`config.mk`:
```
export PLATFORM = asap7
export DESIGN_NAME = lsu_word_bus_flat
export DESIGN_NICKNAME = d
export VERILOG_FILES = /design/src/rtl/lsu_word_bus_pkg.sv /design/src/rtl/lsu_word_bus_if.sv /design/src/rtl/lsu_word_bus_lane_extract.sv /design/src/rtl/lsu_word_bus.sv /design/src/flat_wrapper.sv
export SDC_FILE = /design/constraint.sdc
export NUM_CORES = 1
export LEC_CHECK = 0
export BUFFER_PORTS_ARGS = -buffer_cell BUFx2_ASAP7_75t_R
export CELL_PAD_IN_SITES_DETAIL_PLACEMENT = 1
export CELL_PAD_IN_SITES_GLOBAL_PLACEMENT = 1
export CORE_MARGIN = 1
export CORE_UTILIZATION = 40
export CORNER = BC
export CTS_CLUSTER_DIAMETER = 25
export DETAILED_ROUTE_END_ITERATION = 10
export PLACE_DENSITY = 0.79
export SLEW_MARGIN = 20
export SYNTH_ARGS = -nofsm -noshare
export SYNTH_HDL_FRONTEND = slang
export SYNTH_SLANG_ARGS = --single-unit
export TNS_END_PERCENT = 50
```
`constraint.sdc`:
```
# times in ps, capacitances in fF
create_clock -name clk -period 230 [get_ports clk]
set_input_delay 57.5 -clock clk [delete_from_list [all_inputs] [get_ports clk]]
set_output_delay 57.5 -clock clk [all_outputs]
set_load 0.5 [all_outputs]
```
`src/rtl/lsu_word_bus_pkg.sv`:
```
// Shared encodings for the load/store unit: access-size codes, the default
// data-segment base, FSM state type and the load extension helpers.
package lsu_word_bus_pkg;

    // Access size on req_op; 2'b00 is reserved and always rejected.
    localparam logic [1:0] MEM_BYTE = 2'b01;
    localparam logic [1:0] MEM_HALF = 2'b10;
    localparam logic [1:0] MEM_WORD = 2'b11;

    // Byte address of data-memory word 0.
    localparam logic [31:0] DATA_BASE_ADDRESS = 32'h1001_0000;

    typedef enum logic [1:0] {
        ST_IDLE = 2'd0,
        ST_RD   = 2'd1,
        ST_WR   = 2'd2,
        ST_DONE = 2'd3
    } lsu_state_e;

    // Widen a byte to 32 bits, sign-extending when sign = 1.
    function automatic logic [31:0] ext_8_32(input logic [7:0] b, input logic sign);
        return {{24{sign & b[7]}}, b};
    endfunction

    // Widen a half-word to 32 bits, sign-extending when sign = 1.
    function automatic logic [31:0] ext_16_32(input logic [15:0] h, input logic sign);
        return {{16{sign & h[15]}}, h};
    endfunction

endpackage

```
`src/rtl/lsu_word_bus_if.sv`:
```
// Signal bundle between the CPU memory stage, the load/store unit and the
// word-wide data-memory bus.
//
// Handshakes:
//   CPU side : a request transfers on a rising edge where req_valid && req_ready.
//              The unit answers with a single-cycle resp_valid pulse.
//   Bus side : mem_req is held high, with mem_we/mem_index/mem_wdata stable,
//              until a rising edge where mem_ack is high; mem_rdata is taken
//              on that edge. mem_ack is ignored while mem_req is low.
interface lsu_word_bus_if #(
    parameter int ADDR_W = 10
);
    logic              req_valid;
    logic              req_ready;
    logic              req_we;
    logic [1:0]        req_op;
    logic              req_ext;
    logic [31:0]       req_addr;
    logic [31:0]       req_wdata;
    logic              resp_valid;
    logic [31:0]       resp_rdata;
    logic              resp_err;
    logic              mem_req;
    logic              mem_we;
    logic [ADDR_W-1:0] mem_index;
    logic [31:0]       mem_wdata;
    logic              mem_ack;
    logic [31:0]       mem_rdata;

    // The load/store unit: target of CPU requests, initiator on the bus.
    modport master (
        input  req_valid, req_we, req_op, req_ext, req_addr, req_wdata,
        input  mem_ack, mem_rdata,
        output req_ready, resp_valid, resp_rdata, resp_err,
        output mem_req, mem_we, mem_index, mem_wdata
    );

    // Environment: CPU stage plus data memory.
    modport slave (
        output req_valid, req_we, req_op, req_ext, req_addr, req_wdata,
        output mem_ack, mem_rdata,
        input  req_ready, resp_valid, resp_rdata, resp_err,
        input  mem_req, mem_we, mem_index, mem_wdata
    );
endinterface

```
`src/rtl/lsu_word_bus_lane_extract.sv`:
```
// Read-side lane selection: picks the addressed byte/half out of a bus word
// and zero- or sign-extends it to 32 bits.
module lane_extract
    import lsu_word_bus_pkg::*;
(
    input  logic [31:0] word,
    input  logic [1:0]  lane,
    input  logic [1:0]  op,
    input  logic        ext,
    output logic [31:0] result
);

    // Little-endian lane select followed by extension; word loads pass through.
    always_comb begin
        result = 32'd0;
        case (op)
            MEM_BYTE: result = ext_8_32(word[{lane, 3'b000} +: 8], ext);
            MEM_HALF: result = ext_16_32(lane[1] ? word[31:16] : word[15:0], ext);
            MEM_WORD: result = word;
            default:  result = 32'd0;
        endcase
    end

endmodule

```
`src/rtl/lsu_word_bus.sv`:
```
// Load/store unit: accepts one CPU access at a time, validates it against the
// data segment and turns it into word-wide bus reads/writes. Sub-word stores
// become read-modify-write; sub-word loads are lane-extracted and extended.
module lsu_word_bus
    import lsu_word_bus_pkg::*;
#(
    parameter logic [31:0] DATA_BASE = DATA_BASE_ADDRESS,
    parameter int          ADDR_W    = 10
)(
    input  logic          clk,
    input  logic          rstn,
    lsu_word_bus_if.master bus,
    output lsu_state_e    state_dbg
);

    lsu_state_e        state, state_nxt;
    logic [31:0]       offset;
    logic [1:0]        lane_in;
    logic              range_bad, align_bad, req_bad, accept;
    logic              we_q, ext_q;
    logic [1:0]        op_q, lane_q;
    logic [ADDR_W-1:0] index_q;
    logic [31:0]       wdata_q, mem_wdata_q, merged, load_data;
    logic [31:0]       resp_rdata_q;
    logic              resp_err_q;

    // Offset wraps modulo 2^32, so addresses below the base land far above
    // the segment and fail the range test.
    assign offset    = bus.req_addr - DATA_BASE;
    assign lane_in   = offset[1:0];
    assign range_bad = (offset >> (ADDR_W + 2)) != 32'd0;
    assign align_bad = (bus.req_op == 2'b00)
                    || (bus.req_op == MEM_HALF && lane_in[0])
                    || (bus.req_op == MEM_WORD && lane_in != 2'b00);
    assign req_bad   = range_bad || align_bad;
    assign accept    = bus.req_valid && (state == ST_IDLE);

    // State register; reset abandons any bus transaction immediately.
    always_ff @(posedge clk or negedge rstn) begin
        if (!rstn) state <= ST_IDLE;
        else       state <= state_nxt;
    end

    // Next-state: errors skip the bus, word stores skip the read phase.
    always_comb begin
        state_nxt = state;
        case (state)
            ST_IDLE: if (accept) begin
                if (req_bad)                              state_nxt = ST_DONE;
                else if (bus.req_we && bus.req_op == MEM_WORD) state_nxt = ST_WR;
                else                                      state_nxt = ST_RD;
            end
            ST_RD:   if (bus.mem_ack) state_nxt = we_q ? ST_WR : ST_DONE;
            ST_WR:   if (bus.mem_ack) state_nxt = ST_DONE;
            ST_DONE: state_nxt = ST_IDLE;
            default: state_nxt = ST_IDLE;
        endcase
    end

    // Control outputs decoded purely from the state register.
    always_comb begin
        bus.req_ready  = (state == ST_IDLE);
        bus.resp_valid = (state == ST_DONE);
        bus.mem_req    = (state == ST_RD) || (state == ST_WR);
        bus.mem_we     = (state == ST_WR);
    end

    // Store merge: overlay the low store bits onto the word just read.
    always_comb begin
        merged = bus.mem_rdata;
        case (op_q)
            MEM_BYTE: merged[{lane_q, 3'b000} +: 8] = wdata_q[7:0];
            MEM_HALF: if (lane_q[1]) merged[31:16] = wdata_q[15:0];
                      else           merged[15:0]  = wdata_q[15:0];
            default:  merged = wdata_q;
        endcase
    end

    lane_extract u_lane_extract (
        .word   (bus.mem_rdata),
        .lane   (lane_q),
        .op     (op_q),
        .ext    (ext_q),
        .result (load_data)
    );

    // Request latch, bus write word and response registers. The response
    // registers change only on the way into DONE so they hold between responses.
    always_ff @(posedge clk or negedge rstn) begin
        if (!rstn) begin
            we_q         <= 1'b0;
            ext_q        <= 1'b0;
            op_q         <= 2'b00;
            lane_q       <= 2'b00;
            index_q      <= '0;
            wdata_q      <= 32'd0;
            mem_wdata_q  <= 32'd0;
            resp_rdata_q <= 32'd0;
            resp_err_q   <= 1'b0;
        end else begin
            case (state)
                ST_IDLE: if (accept) begin
                    we_q        <= bus.req_we;
                    ext_q       <= bus.req_ext;
                    op_q        <= bus.req_op;
                    lane_q      <= lane_in;
                    index_q     <= offset[ADDR_W+1:2];
                    wdata_q     <= bus.req_wdata;
                    mem_wdata_q <= bus.req_wdata;
                    if (req_bad) begin
                        resp_rdata_q <= 32'd0;
                        resp_err_q   <= 1'b1;
                    end
                end
                ST_RD: if (bus.mem_ack) begin
                    if (we_q) begin
                        mem_wdata_q <= merged;
                    end else begin
                        resp_rdata_q <= load_data;
                        resp_err_q   <= 1'b0;
                    end
                end
                ST_WR: if (bus.mem_ack) begin
                    resp_rdata_q <= 32'd0;
                    resp_err_q   <= 1'b0;
                end
                default: ;
            endcase
        end
    end

    assign bus.mem_index  = index_q;
    assign bus.mem_wdata  = mem_wdata_q;
    assign bus.resp_rdata = resp_rdata_q;
    assign bus.resp_err   = resp_err_q;
    assign state_dbg      = state;

endmodule
```
`src/flat_wrapper.sv`:
```
// flat-port wrapper written by rule: the top's interface ports become plain ports
module lsu_word_bus_flat import lsu_word_bus_pkg::*;
#(
    parameter logic [31:0] DATA_BASE = DATA_BASE_ADDRESS,
    parameter int          ADDR_W    = 10
)
  (clk, rstn, state_dbg, bus_req_valid, bus_req_we, bus_req_op, bus_req_ext, bus_req_addr, bus_req_wdata, bus_mem_ack, bus_mem_rdata, bus_req_ready, bus_resp_valid, bus_resp_rdata, bus_resp_err, bus_mem_req, bus_mem_we, bus_mem_index, bus_mem_wdata);
  lsu_word_bus_if #(.ADDR_W(ADDR_W)) bus_i ();
  input  logic clk;
  input  logic rstn;
  output lsu_state_e state_dbg;
  input wire logic [$bits(bus_i.req_valid)-1:0] bus_req_valid;
  input wire logic [$bits(bus_i.req_we)-1:0] bus_req_we;
  input wire logic [$bits(bus_i.req_op)-1:0] bus_req_op;
  input wire logic [$bits(bus_i.req_ext)-1:0] bus_req_ext;
  input wire logic [$bits(bus_i.req_addr)-1:0] bus_req_addr;
  input wire logic [$bits(bus_i.req_wdata)-1:0] bus_req_wdata;
  input wire logic [$bits(bus_i.mem_ack)-1:0] bus_mem_ack;
  input wire logic [$bits(bus_i.mem_rdata)-1:0] bus_mem_rdata;
  output wire logic [$bits(bus_i.req_ready)-1:0] bus_req_ready;
  output wire logic [$bits(bus_i.resp_valid)-1:0] bus_resp_valid;
  output wire logic [$bits(bus_i.resp_rdata)-1:0] bus_resp_rdata;
  output wire logic [$bits(bus_i.resp_err)-1:0] bus_resp_err;
  output wire logic [$bits(bus_i.mem_req)-1:0] bus_mem_req;
  output wire logic [$bits(bus_i.mem_we)-1:0] bus_mem_we;
  output wire logic [$bits(bus_i.mem_index)-1:0] bus_mem_index;
  output wire logic [$bits(bus_i.mem_wdata)-1:0] bus_mem_wdata;
  assign bus_i.req_valid = bus_req_valid;
  assign bus_i.req_we = bus_req_we;
  assign bus_i.req_op = bus_req_op;
  assign bus_i.req_ext = bus_req_ext;
  assign bus_i.req_addr = bus_req_addr;
  assign bus_i.req_wdata = bus_req_wdata;
  assign bus_i.mem_ack = bus_mem_ack;
  assign bus_i.mem_rdata = bus_mem_rdata;
  assign bus_req_ready = bus_i.req_ready;
  assign bus_resp_valid = bus_i.resp_valid;
  assign bus_resp_rdata = bus_i.resp_rdata;
  assign bus_resp_err = bus_i.resp_err;
  assign bus_mem_req = bus_i.mem_req;
  assign bus_mem_we = bus_i.mem_we;
  assign bus_mem_index = bus_i.mem_index;
  assign bus_mem_wdata = bus_i.mem_wdata;
  lsu_word_bus #(.DATA_BASE(DATA_BASE), .ADDR_W(ADDR_W)) u_core (.clk(clk), .rstn(rstn), .bus(bus_i), .state_dbg(state_dbg));
endmodule
```
`asap7_excerpts/config.mk`:
```
# Excerpt of asap7/config.mk
# The design's config.mk overrides what is set with ?=.
export DONT_USE_CELLS          = *x1p*_ASAP7* *xp*_ASAP7*
export DONT_USE_CELLS          += SDF* ICG*
export MIN_ROUTING_LAYER       ?= M2
export MIN_CLK_ROUTING_LAYER   ?= M4
export MAX_ROUTING_LAYER       ?= M7
```
`asap7_excerpts/tech.lef`:
```
# Excerpt of asap7/lef/asap7_tech_1x_201209.lef
LAYER M2
  TYPE ROUTING ;
  DIRECTION HORIZONTAL ;
  WIDTH 0.018 ;
  PITCH 0.045 0.036 ;
END M2
LAYER M3
  TYPE ROUTING ;
  DIRECTION VERTICAL ;
  PITCH 0.036 ;
  WIDTH 0.018 ;
END M3
LAYER M4
  TYPE ROUTING ;
  DIRECTION HORIZONTAL ;
  PITCH 0.048 ;
  WIDTH 0.024 ;
END M4
LAYER M5
  TYPE ROUTING ;
  DIRECTION VERTICAL ;
  PITCH 0.048 ;
  WIDTH 0.024 ;
END M5
LAYER M6
  TYPE ROUTING ;
  DIRECTION HORIZONTAL ;
  PITCH 0.064 ;
  WIDTH 0.032 ;
END M6
LAYER M7
  TYPE ROUTING ;
  DIRECTION VERTICAL ;
  PITCH 0.064 ;
  WIDTH 0.032 ;
  TYPE ROUTING ;
  DIRECTION VERTICAL ;
END M7
# Excerpt of asap7/lef/asap7sc7p5t_28_R_1x_220121a.lef
SITE asap7sc7p5t
  CLASS CORE ;
  SIZE 0.054 BY 0.270 ;
END asap7sc7p5t
```
`asap7_excerpts/setRC.tcl`:
```
# Excerpt of asap7/setRC.tcl
# kohm/um and fF/um, for estimates until the routed wires are extracted.
set_layer_rc -layer M2 -resistance 4.62311E-02 -capacitance 1.84542E-01
set_layer_rc -layer M3 -resistance 3.63251E-02 -capacitance 1.53955E-01
set_layer_rc -layer M4 -resistance 2.03083E-02 -capacitance 1.89434E-01
set_layer_rc -layer M5 -resistance 1.93005E-02 -capacitance 1.71593E-01
set_layer_rc -layer M6 -resistance 1.18619E-02 -capacitance 1.76146E-01
set_layer_rc -layer M7 -resistance 1.25311E-02 -capacitance 1.47030E-01
set_wire_rc -signal -resistance 3.23151E-02 -capacitance 1.73323E-01
set_wire_rc -clock -resistance 5.13971E-02 -capacitance 1.44549E-01
```
`asap7_excerpts/cells.lib`:
```
/* An excerpt, not the whole library; the values are those that the flow read. It holds, for a
   selection of cell families, the type with the most total area after synthesis. It also covers
   part of the worst setup path after layout. Some of that path's arcs have their delay table, with
   only the index points near the path's slews and loads. All files have the units and conditions of
   the first. Other cells, attributes and tables are omitted. */
/* asap7/lib/NLDM/asap7sc7p5t_AO_RVT_FF_nldm_211120.lib.gz */
library (asap7sc7p5t_AO_RVT_FF_nldm_211120) {
  delay_model : table_lookup;
  capacitive_load_unit (1,ff);
  leakage_power_unit : "1pW";
  time_unit : "1ps";
  voltage_unit : "1V";
  nom_temperature : 0;
  nom_voltage : 0.77;
  operating_conditions (PVT_0P77V_0C) {
    process : 1;
    temperature : 0;
    voltage : 0.77;
  }
  cell (AO21x1_ASAP7_75t_R) {
    area : 0.08748;
    leakage_power () {
      value : 82.0151;
    }
    pin (Y) {
      direction : output;
      function : "(A1 * A2) + (B)";
      max_capacitance : 46.08;
    }
    pin (A1) {
      direction : input;
      capacitance : 0.620008;
    }
    pin (A2) {
      direction : input;
      capacitance : 0.634173;
    }
    pin (B) {
      direction : input;
      capacitance : 0.634463;
    }
  }
}
/* asap7/lib/NLDM/asap7sc7p5t_INVBUF_RVT_FF_nldm_220122.lib.gz */
library (asap7sc7p5t_INVBUF_RVT_FF_nldm_211120) {
  lu_table_template (delay_template_7x7_x1) {
    variable_1 : input_net_transition;
    variable_2 : total_output_net_capacitance;
  }
  cell (BUFx3_ASAP7_75t_R) {
    area : 0.08748;
    pin (Y) {
      direction : output;
      function : "A";
      max_capacitance : 92.16;
      timing () {
        related_pin : "A";
        timing_sense : positive_unate;
        timing_type : combinational;
        cell_rise (delay_template_7x7_x1) {
          index_1 ("10, 20");
          index_2 ("1.44, 2.88");
          values ( \
            "13.1278, 14.7776", \
            "15.8255, 17.495" \
          );
        }
        cell_fall (delay_template_7x7_x1) {
          index_1 ("5, 10, 20, 40, 80");
          index_2 ("1.44, 2.88, 5.76");
          values ( \
            "12.1753, 13.7857, 16.5021", \
            "13.7892, 15.4008, 18.1104", \
            "16.8735, 18.4813, 21.196", \
            "21.4569, 23.1935, 26.0286", \
            "27.9178, 29.7985, 32.795" \
          );
        }
      }
    }
    pin (A) {
      direction : input;
      capacitance : 0.693513;
    }
  }
}
/* asap7/lib/NLDM/asap7sc7p5t_OA_RVT_FF_nldm_211120.lib.gz */
library (asap7sc7p5t_OA_RVT_FF_nldm_211120) {
  cell (OA21x2_ASAP7_75t_R) {
    area : 0.10206;
    leakage_power () {
      value : 118.393;
    }
    pin (Y) {
      direction : output;
      function : "(A1 * B) + (A2 * B)";
      max_capacitance : 92.16;
    }
    pin (A1) {
      direction : input;
      capacitance : 0.618357;
    }
    pin (A2) {
      direction : input;
      capacitance : 0.64849;
    }
    pin (B) {
      direction : input;
      capacitance : 0.636321;
    }
  }
}
/* asap7/lib/NLDM/asap7sc7p5t_SIMPLE_RVT_FF_nldm_211120.lib.gz */
library (asap7sc7p5t_SIMPLE_RVT_FF_nldm_250407) {
  lu_table_template (delay_template_7x7) {
    variable_1 : input_net_transition;
    variable_2 : total_output_net_capacitance;
  }
  cell (AND2x2_ASAP7_75t_R) {
    area : 0.08748;
    cell_leakage_power : 91.3895;
    leakage_power () {
      value : 91.3895;
    }
    pin (Y) {
      direction : output;
      function : "(A * B)";
      max_capacitance : 92.16;
    }
    pin (A) {
      direction : input;
      capacitance : 0.565527;
    }
    pin (B) {
      direction : input;
      capacitance : 0.577011;
    }
  }
  cell (NAND2x1_ASAP7_75t_R) {
    area : 0.08748;
    pin (Y) {
      direction : output;
      function : "(!A) + (!B)";
      max_capacitance : 46.08;
      timing () {
        related_pin : "B";
        timing_sense : negative_unate;
        timing_type : combinational;
        cell_fall (delay_template_7x7) {
          index_1 ("5, 10");
          index_2 ("0.72, 1.44, 2.88");
          values ( \
            "5.07962, 6.60964, 9.56679", \
            "6.2146, 8.04685, 11.0664" \
          );
        }
      }
    }
    pin (A) {
      direction : input;
      capacitance : 1.07898;
    }
    pin (B) {
      direction : input;
      capacitance : 1.08055;
    }
  }
  cell (NAND2x2_ASAP7_75t_R) {
    area : 0.1458;
    pin (Y) {
      direction : output;
      function : "(!A) + (!B)";
      max_capacitance : 92.16;
      timing () {
        related_pin : "B";
        timing_sense : negative_unate;
        timing_type : combinational;
        cell_rise (delay_template_7x7) {
          index_1 ("10, 20");
          index_2 ("1.44, 2.88");
          values ( \
            "7.92297, 10.0419", \
            "10.1703, 12.9648" \
          );
        }
      }
    }
    pin (A) {
      direction : input;
      capacitance : 2.09909;
    }
    pin (B) {
      direction : input;
      capacitance : 2.22176;
    }
  }
}
/* asap7/lib/NLDM/asap7sc7p5t_SEQ_RVT_FF_nldm_220123.lib */
library (asap7sc7p5t_SEQ_RVT_FF_nldm_220123) {
  lu_table_template (delay_template_7x7) {
    variable_1 : input_net_transition;
    variable_2 : total_output_net_capacitance;
  }
  cell (DFFASRHQNx1_ASAP7_75t_R) {
    area : 0.37908;
    leakage_power () {
      value : 190.671;
    }
    pin (QN) {
      direction : output;
      function : "IQN";
      max_capacitance : 46.08;
      timing () {
        related_pin : "CLK";
        timing_sense : non_unate;
        timing_type : rising_edge;
        cell_fall (delay_template_7x7) {
          index_1 ("5, 10, 20");
          index_2 ("2.88, 5.76");
          values ( \
            "46.7566, 56.3899", \
            "48.2945, 57.9249", \
            "51.0991, 60.73" \
          );
        }
      }
    }
    pin (CLK) {
      direction : input;
      capacitance : 0.503152;
    }
    pin (D) {
      direction : input;
      capacitance : 0.623429;
    }
    pin (RESETN) {
      direction : input;
      capacitance : 0.802909;
    }
    pin (SETN) {
      direction : input;
      capacitance : 1.16446;
    }
    ff (IQN,IQNN) {
      clear : "!SETN";
      clocked_on : "CLK";
      next_state : "!D";
      preset : "!RESETN";
    }
  }
}
```
* Use of the excerpt's cells after synthesis
** Cells by type
- DFFASRHQNx1 :: number 115, area of all instances 43.594 sq um
- OA21x2 :: number 88, area of all instances 8.981 sq um
- AND2x2 :: number 96, area of all instances 8.398 sq um
- AO21x1 :: number 95, area of all instances 8.311 sq um
- NAND2x1 :: number 23, area of all instances 2.012 sq um
- BUFx3 :: number 3, area of all instances 0.262 sq um
- types not in the excerpt (31) :: number 451, area of all instances 43.813 sq um
- total :: number 871, area of all instances 115.372 sq um

* Slew, load and delay along the final worst setup path
Loads are pin plus wire capacitance. Wire resistance can move a delay away from a plain table lookup.
** Launch
- Path kind :: register -> output
- Clock arrival at the launching flip-flop :: 60.0 ps
** Arc by arc
- DFFASRHQNx1 :: pins CLK -> QN, transitions rise -> fall, wire delay to the input 0.0 ps, input slew 10.5 ps, output load 3.21 fF, arc delay 49.3 ps, output arrival 109.4 ps
- BUFx3 :: pins A -> Y, transitions fall -> fall, wire delay to the input 0.4 ps, input slew 29.3 ps, output load 4.45 fF, arc delay 22.0 ps, output arrival 131.8 ps
- NAND2x2 :: pins B -> Y, transitions fall -> rise, wire delay to the input 0.4 ps, input slew 11.9 ps, output load 1.47 fF, arc delay 8.4 ps, output arrival 140.6 ps
- BUFx3 :: pins A -> Y, transitions rise -> rise, wire delay to the input 0.1 ps, input slew 11.8 ps, output load 1.93 fF, arc delay 14.1 ps, output arrival 154.8 ps
- NAND2x1 :: pins B -> Y, transitions rise -> fall, wire delay to the input 0.2 ps, input slew 7.4 ps, output load 0.78 fF, arc delay 5.7 ps, output arrival 160.7 ps
- BUFx3 :: pins A -> Y, transitions fall -> fall, wire delay to the input 0.1 ps, input slew 8.2 ps, output load 0.68 fF, arc delay 12.4 ps, output arrival 173.1 ps
** End of the path
- Arrival :: 173.2 ps
- Required time :: 172.5 ps
- Path slack :: -0.7 ps

==> results.toml <==
[global_routing]
grt.overflow.total = 0
grt_usage_pct = 11.1
grt_max_degree = 53
grt_pass1_vias = 9195
grt_pass1_wl_um = 5060

[synth]
ys_ff_latch = 115
synth_area_um2 = 115
synth.distinct_cells = 37
yosysWarnings = 1
yosys-top-cells-area = "DFFASRHQNx1 (38%), OA21x2 (7.8%), AND2x2 (7.3%), AO21x1 (7.2%), AO22x1 (4.4%)"
yosysSeqAreaShare_pct = 37.8
yosysTopAreaCell = "DFFASRHQNx1"
synth_cells = 871
syn_avg_cell_area_um2 = 0.132
synth_top_area_share_pct = 37.8

[setup_path]
endpoint_kind = "output pin"
worstRegToRegCells = 5
critPathRequiredTime_ps = 173
slowest_stage = "DFFASRHQNx1"
crit_chain = "BUFx3 -> NAND2x2 -> BUFx3 -> NAND2x1 -> BUFx3"
path_buf_inv = 3
startpoint_type = "flip-flop"
critPathArrivalTime_ps = 173
r2r_slack_ps = 11
cp_slowest_stage_delay_ps = 49
path_max_fanout = 3
r2r_end = "u_core.bus.mem_wdata[31]"
cp_common_cell = "BUFx3"
cp_top_family = "flip-flops"
reg2reg_from = "u_core.lane_q[1]"
endpoint = "bus_mem_req"
startpoint = "u_core.state_dbg[0]"
worstSetupPathType = "flip-flop to output pin"
path_depth = 5

[timing]
period_needed_ps = 231
fmax_ghz = 4.34
drv_slew = 0
finalSetupTns_ps = -0.677
slew_headroom_pct = 71.3
hold_viol = 0
timing.final.crit_share_pct = 100
setup_viol = 1
worstMarginPinSlew_ps = 91.9
fin_worst_skew_ps = 6.23
grt_setup_unrepaired = "true"
final.setup.worst_slack_ps = -0.677

[final_layout]
drive_gt1_share_pct = 45.2
synthToLayoutAreaGrowth_pct = 23.3
fin_nets = 1270
fill_cells = 1991
n_antenna_cell = 0

[place]
gp_congestion = 0.604
dpl.hpwl_um = 2510
dp_slack_ps = -5.30
port_buffers = 184

[cts]
cts_tree = "done"
clkSlewWorstSetupHoldPaths_ps = 11
root_buffer = "BUFx4"
cts_made_buffers = 17
cts.sinks = 115
insertion_delay_ps = 65
cts_hold_buf = 0
h-tree-depth = 4
max-clock-path-buffers = 2

[floorplanning]
die_w_um = 19.0
std_cell_rows = 62
fp.dieArea_um2 = 360
core_um2 = 284
die_h_um = 19.0
start_util_pct = 40.6
io_pins = 185

[route]
dr_wl_m4_um = 362
vias = 9717
first_pass_iters = 3
routed_wl_um = 3330
routed_via_density = 7.46
drtAntennaViolNets = 0
dr.first_iter.drc_count = 378
drc = 0
m2Wirelength_um = 1230
wl_m3_um = 1620
drt-wirelength-per-cell_um = 2.55

[run_status]
status = "finished with violations"
violations = "negative setup slack"

[power_and_ir_drop]
ir_worst_vdd_uv = 9280
power_density_nw_per_um2 = 35900
power_leakage_uw = 0.0753

[worst_hold_path]
hp-class = "input pin to asynchronous set/reset pin"

[job]
maxCapViolCount = 0
-- how the worst min path moves through the flow --
stage | start | end | cells past startpoint
2_1_floorplan | u_core.bus.mem_wdata[28] | u_core.bus.mem_wdata[28] | 1
3_3_place_gp | u_core.bus.mem_wdata[28] | u_core.bus.mem_wdata[28] | 1
3_5_place_dp | u_core.bus.mem_wdata[24] | u_core.bus.mem_wdata[24] | 1
4_1_cts | rstn | u_core.bus.resp_rdata[3] | 1
5_1_grt | rstn | u_core.bus.resp_rdata[3] | 1
6_report | rstn | u_core.bus.resp_rdata[3] | 1
-- cell usage in the layout (no fill, tap or decap), types with 2 or more instances in the layout --
master       count
AND2x4           2
BUFx6f          13
BUFx2          183
AO221x1         11
OA21x2          88
NOR2x1          29
NAND2x1         21
AND4x1           8
AOI22x1          2
OAI21x1          6
DFFASRHQNx1    115
OAI22x1          6
XNOR2x2          2
AOI221x1         9
AO22x1          39
INVx2            4
AOI21x1         18
OA211x2         24
INVx1          104
INVx3            4
INVx5            2
OA31x2           8
AND2x2          95
OR4x1           17
AND3x1          38
OR2x2            9
BUFx12           4
TIEHIx1        115
AO221x2         27
OR3x1            3
BUFx3           41
BUFx10          16
AO21x1          95
AO32x1           8
NAND2x2          2
-- area by class of cell --
cell class              instances  area, um2  area share, %
clock inverters                 6      0.496          0.348
flip-flops and latches        115       43.6           30.6
clock buffers                  25       4.69           3.30
repair buffers                234       18.6           13.1
well taps                     124       3.62           2.54
multi-input cells             575       61.5           43.2
inverters                     108       4.78           3.36
tie cells                     115       5.03           3.54
-- logic make-up after synthesis --
logic type | after synthesis | synth area share (%)
flops | 115 | 37.8
simple gates | 228 | 17.9
other cells | 1 | 0.0379
buf+inv | 180 | 9.11
xor+xnor | 3 | 0.417
compound gates | 344 | 34.8
-- stage by stage --
step	utilization, %	area (um2)	std cells	total power [uW]	hold slack [ps]
after floorplan	-	120	985	3520	37.3
final	50.1	142	1302	5110	1.51
after detailed placement	47.9	136	1263	4120	39.0
after CTS	50.1	142	1302	5090	2.67
after global placement	47.9	136	1263	4100	39.0
after global routing	50.1	142	1302	5280	0.536
-- Yosys cell counts --
cell type    instances
AO22x1              39
OA31x2               8
OR5x1                1
DFFASRHQNx1        115
AOI221x1             9
OA211x2             24
INVx1              104
INVx2                4
AO21x1              95
OR2x2                9
NOR3x2               1
AND4x1               8
BUFx6f               6
AO32x1               8
OR4x1               17
AO21x2               1
AND5x1               1
AND3x1              38
OA21x2              88
AO221x2             27
OR3x1                3
XNOR2x2              2
OAI21x1              6
NOR2x1              30
AO221x1             11
TIEHIx1              1
AO31x2               1
AOI21x1             18
BUFx3                3
AO22x2               1
OAI22x1              6
NAND2x1             23
XOR2x2               1
AND2x4               1
BUFx2               63
AND2x2              96
AOI22x1              2
-- layer usage --
| metal | track usage [%] | part of all wire (%) | vias up |
|---|---|---|---|
| M2 | 25.4 | 37 | 5393 |
| M4 | 3.69 | 11 | 104 |
| M7 | 0 | 0 | - |
| M1 | - | - | 3549 |
| M6 | 0 | 0 | 0 |
| M3 | 22.4 | 49 | 671 |
| M5 | 2.85 | 3.5 | 0 |
-- where the power goes --
part,switching (uW),internal [uW]
clock,333,578
combinational,1470,1380
sequential,195,1150
-- sequential cells by signal, summed over array words and instances (netlist names) --
signal                 cells
u_core.bus.mem_index      10
u_core.bus.mem_wdata      32
u_core.bus.resp_err        1
u_core.bus.resp_rdata     32
u_core.ext_q               1
u_core.lane_q              2
u_core.op_q                2
u_core.state_dbg           2
u_core.wdata_q            32
u_core.we_q                1
-- what timing repair did --
action,in CTS,in global routing
setup buffers,8,0
gates resized for setup,3,6
setup endpoints to repair,4,4
pin swaps,2,2
Power figures use the tool's default switching activity.
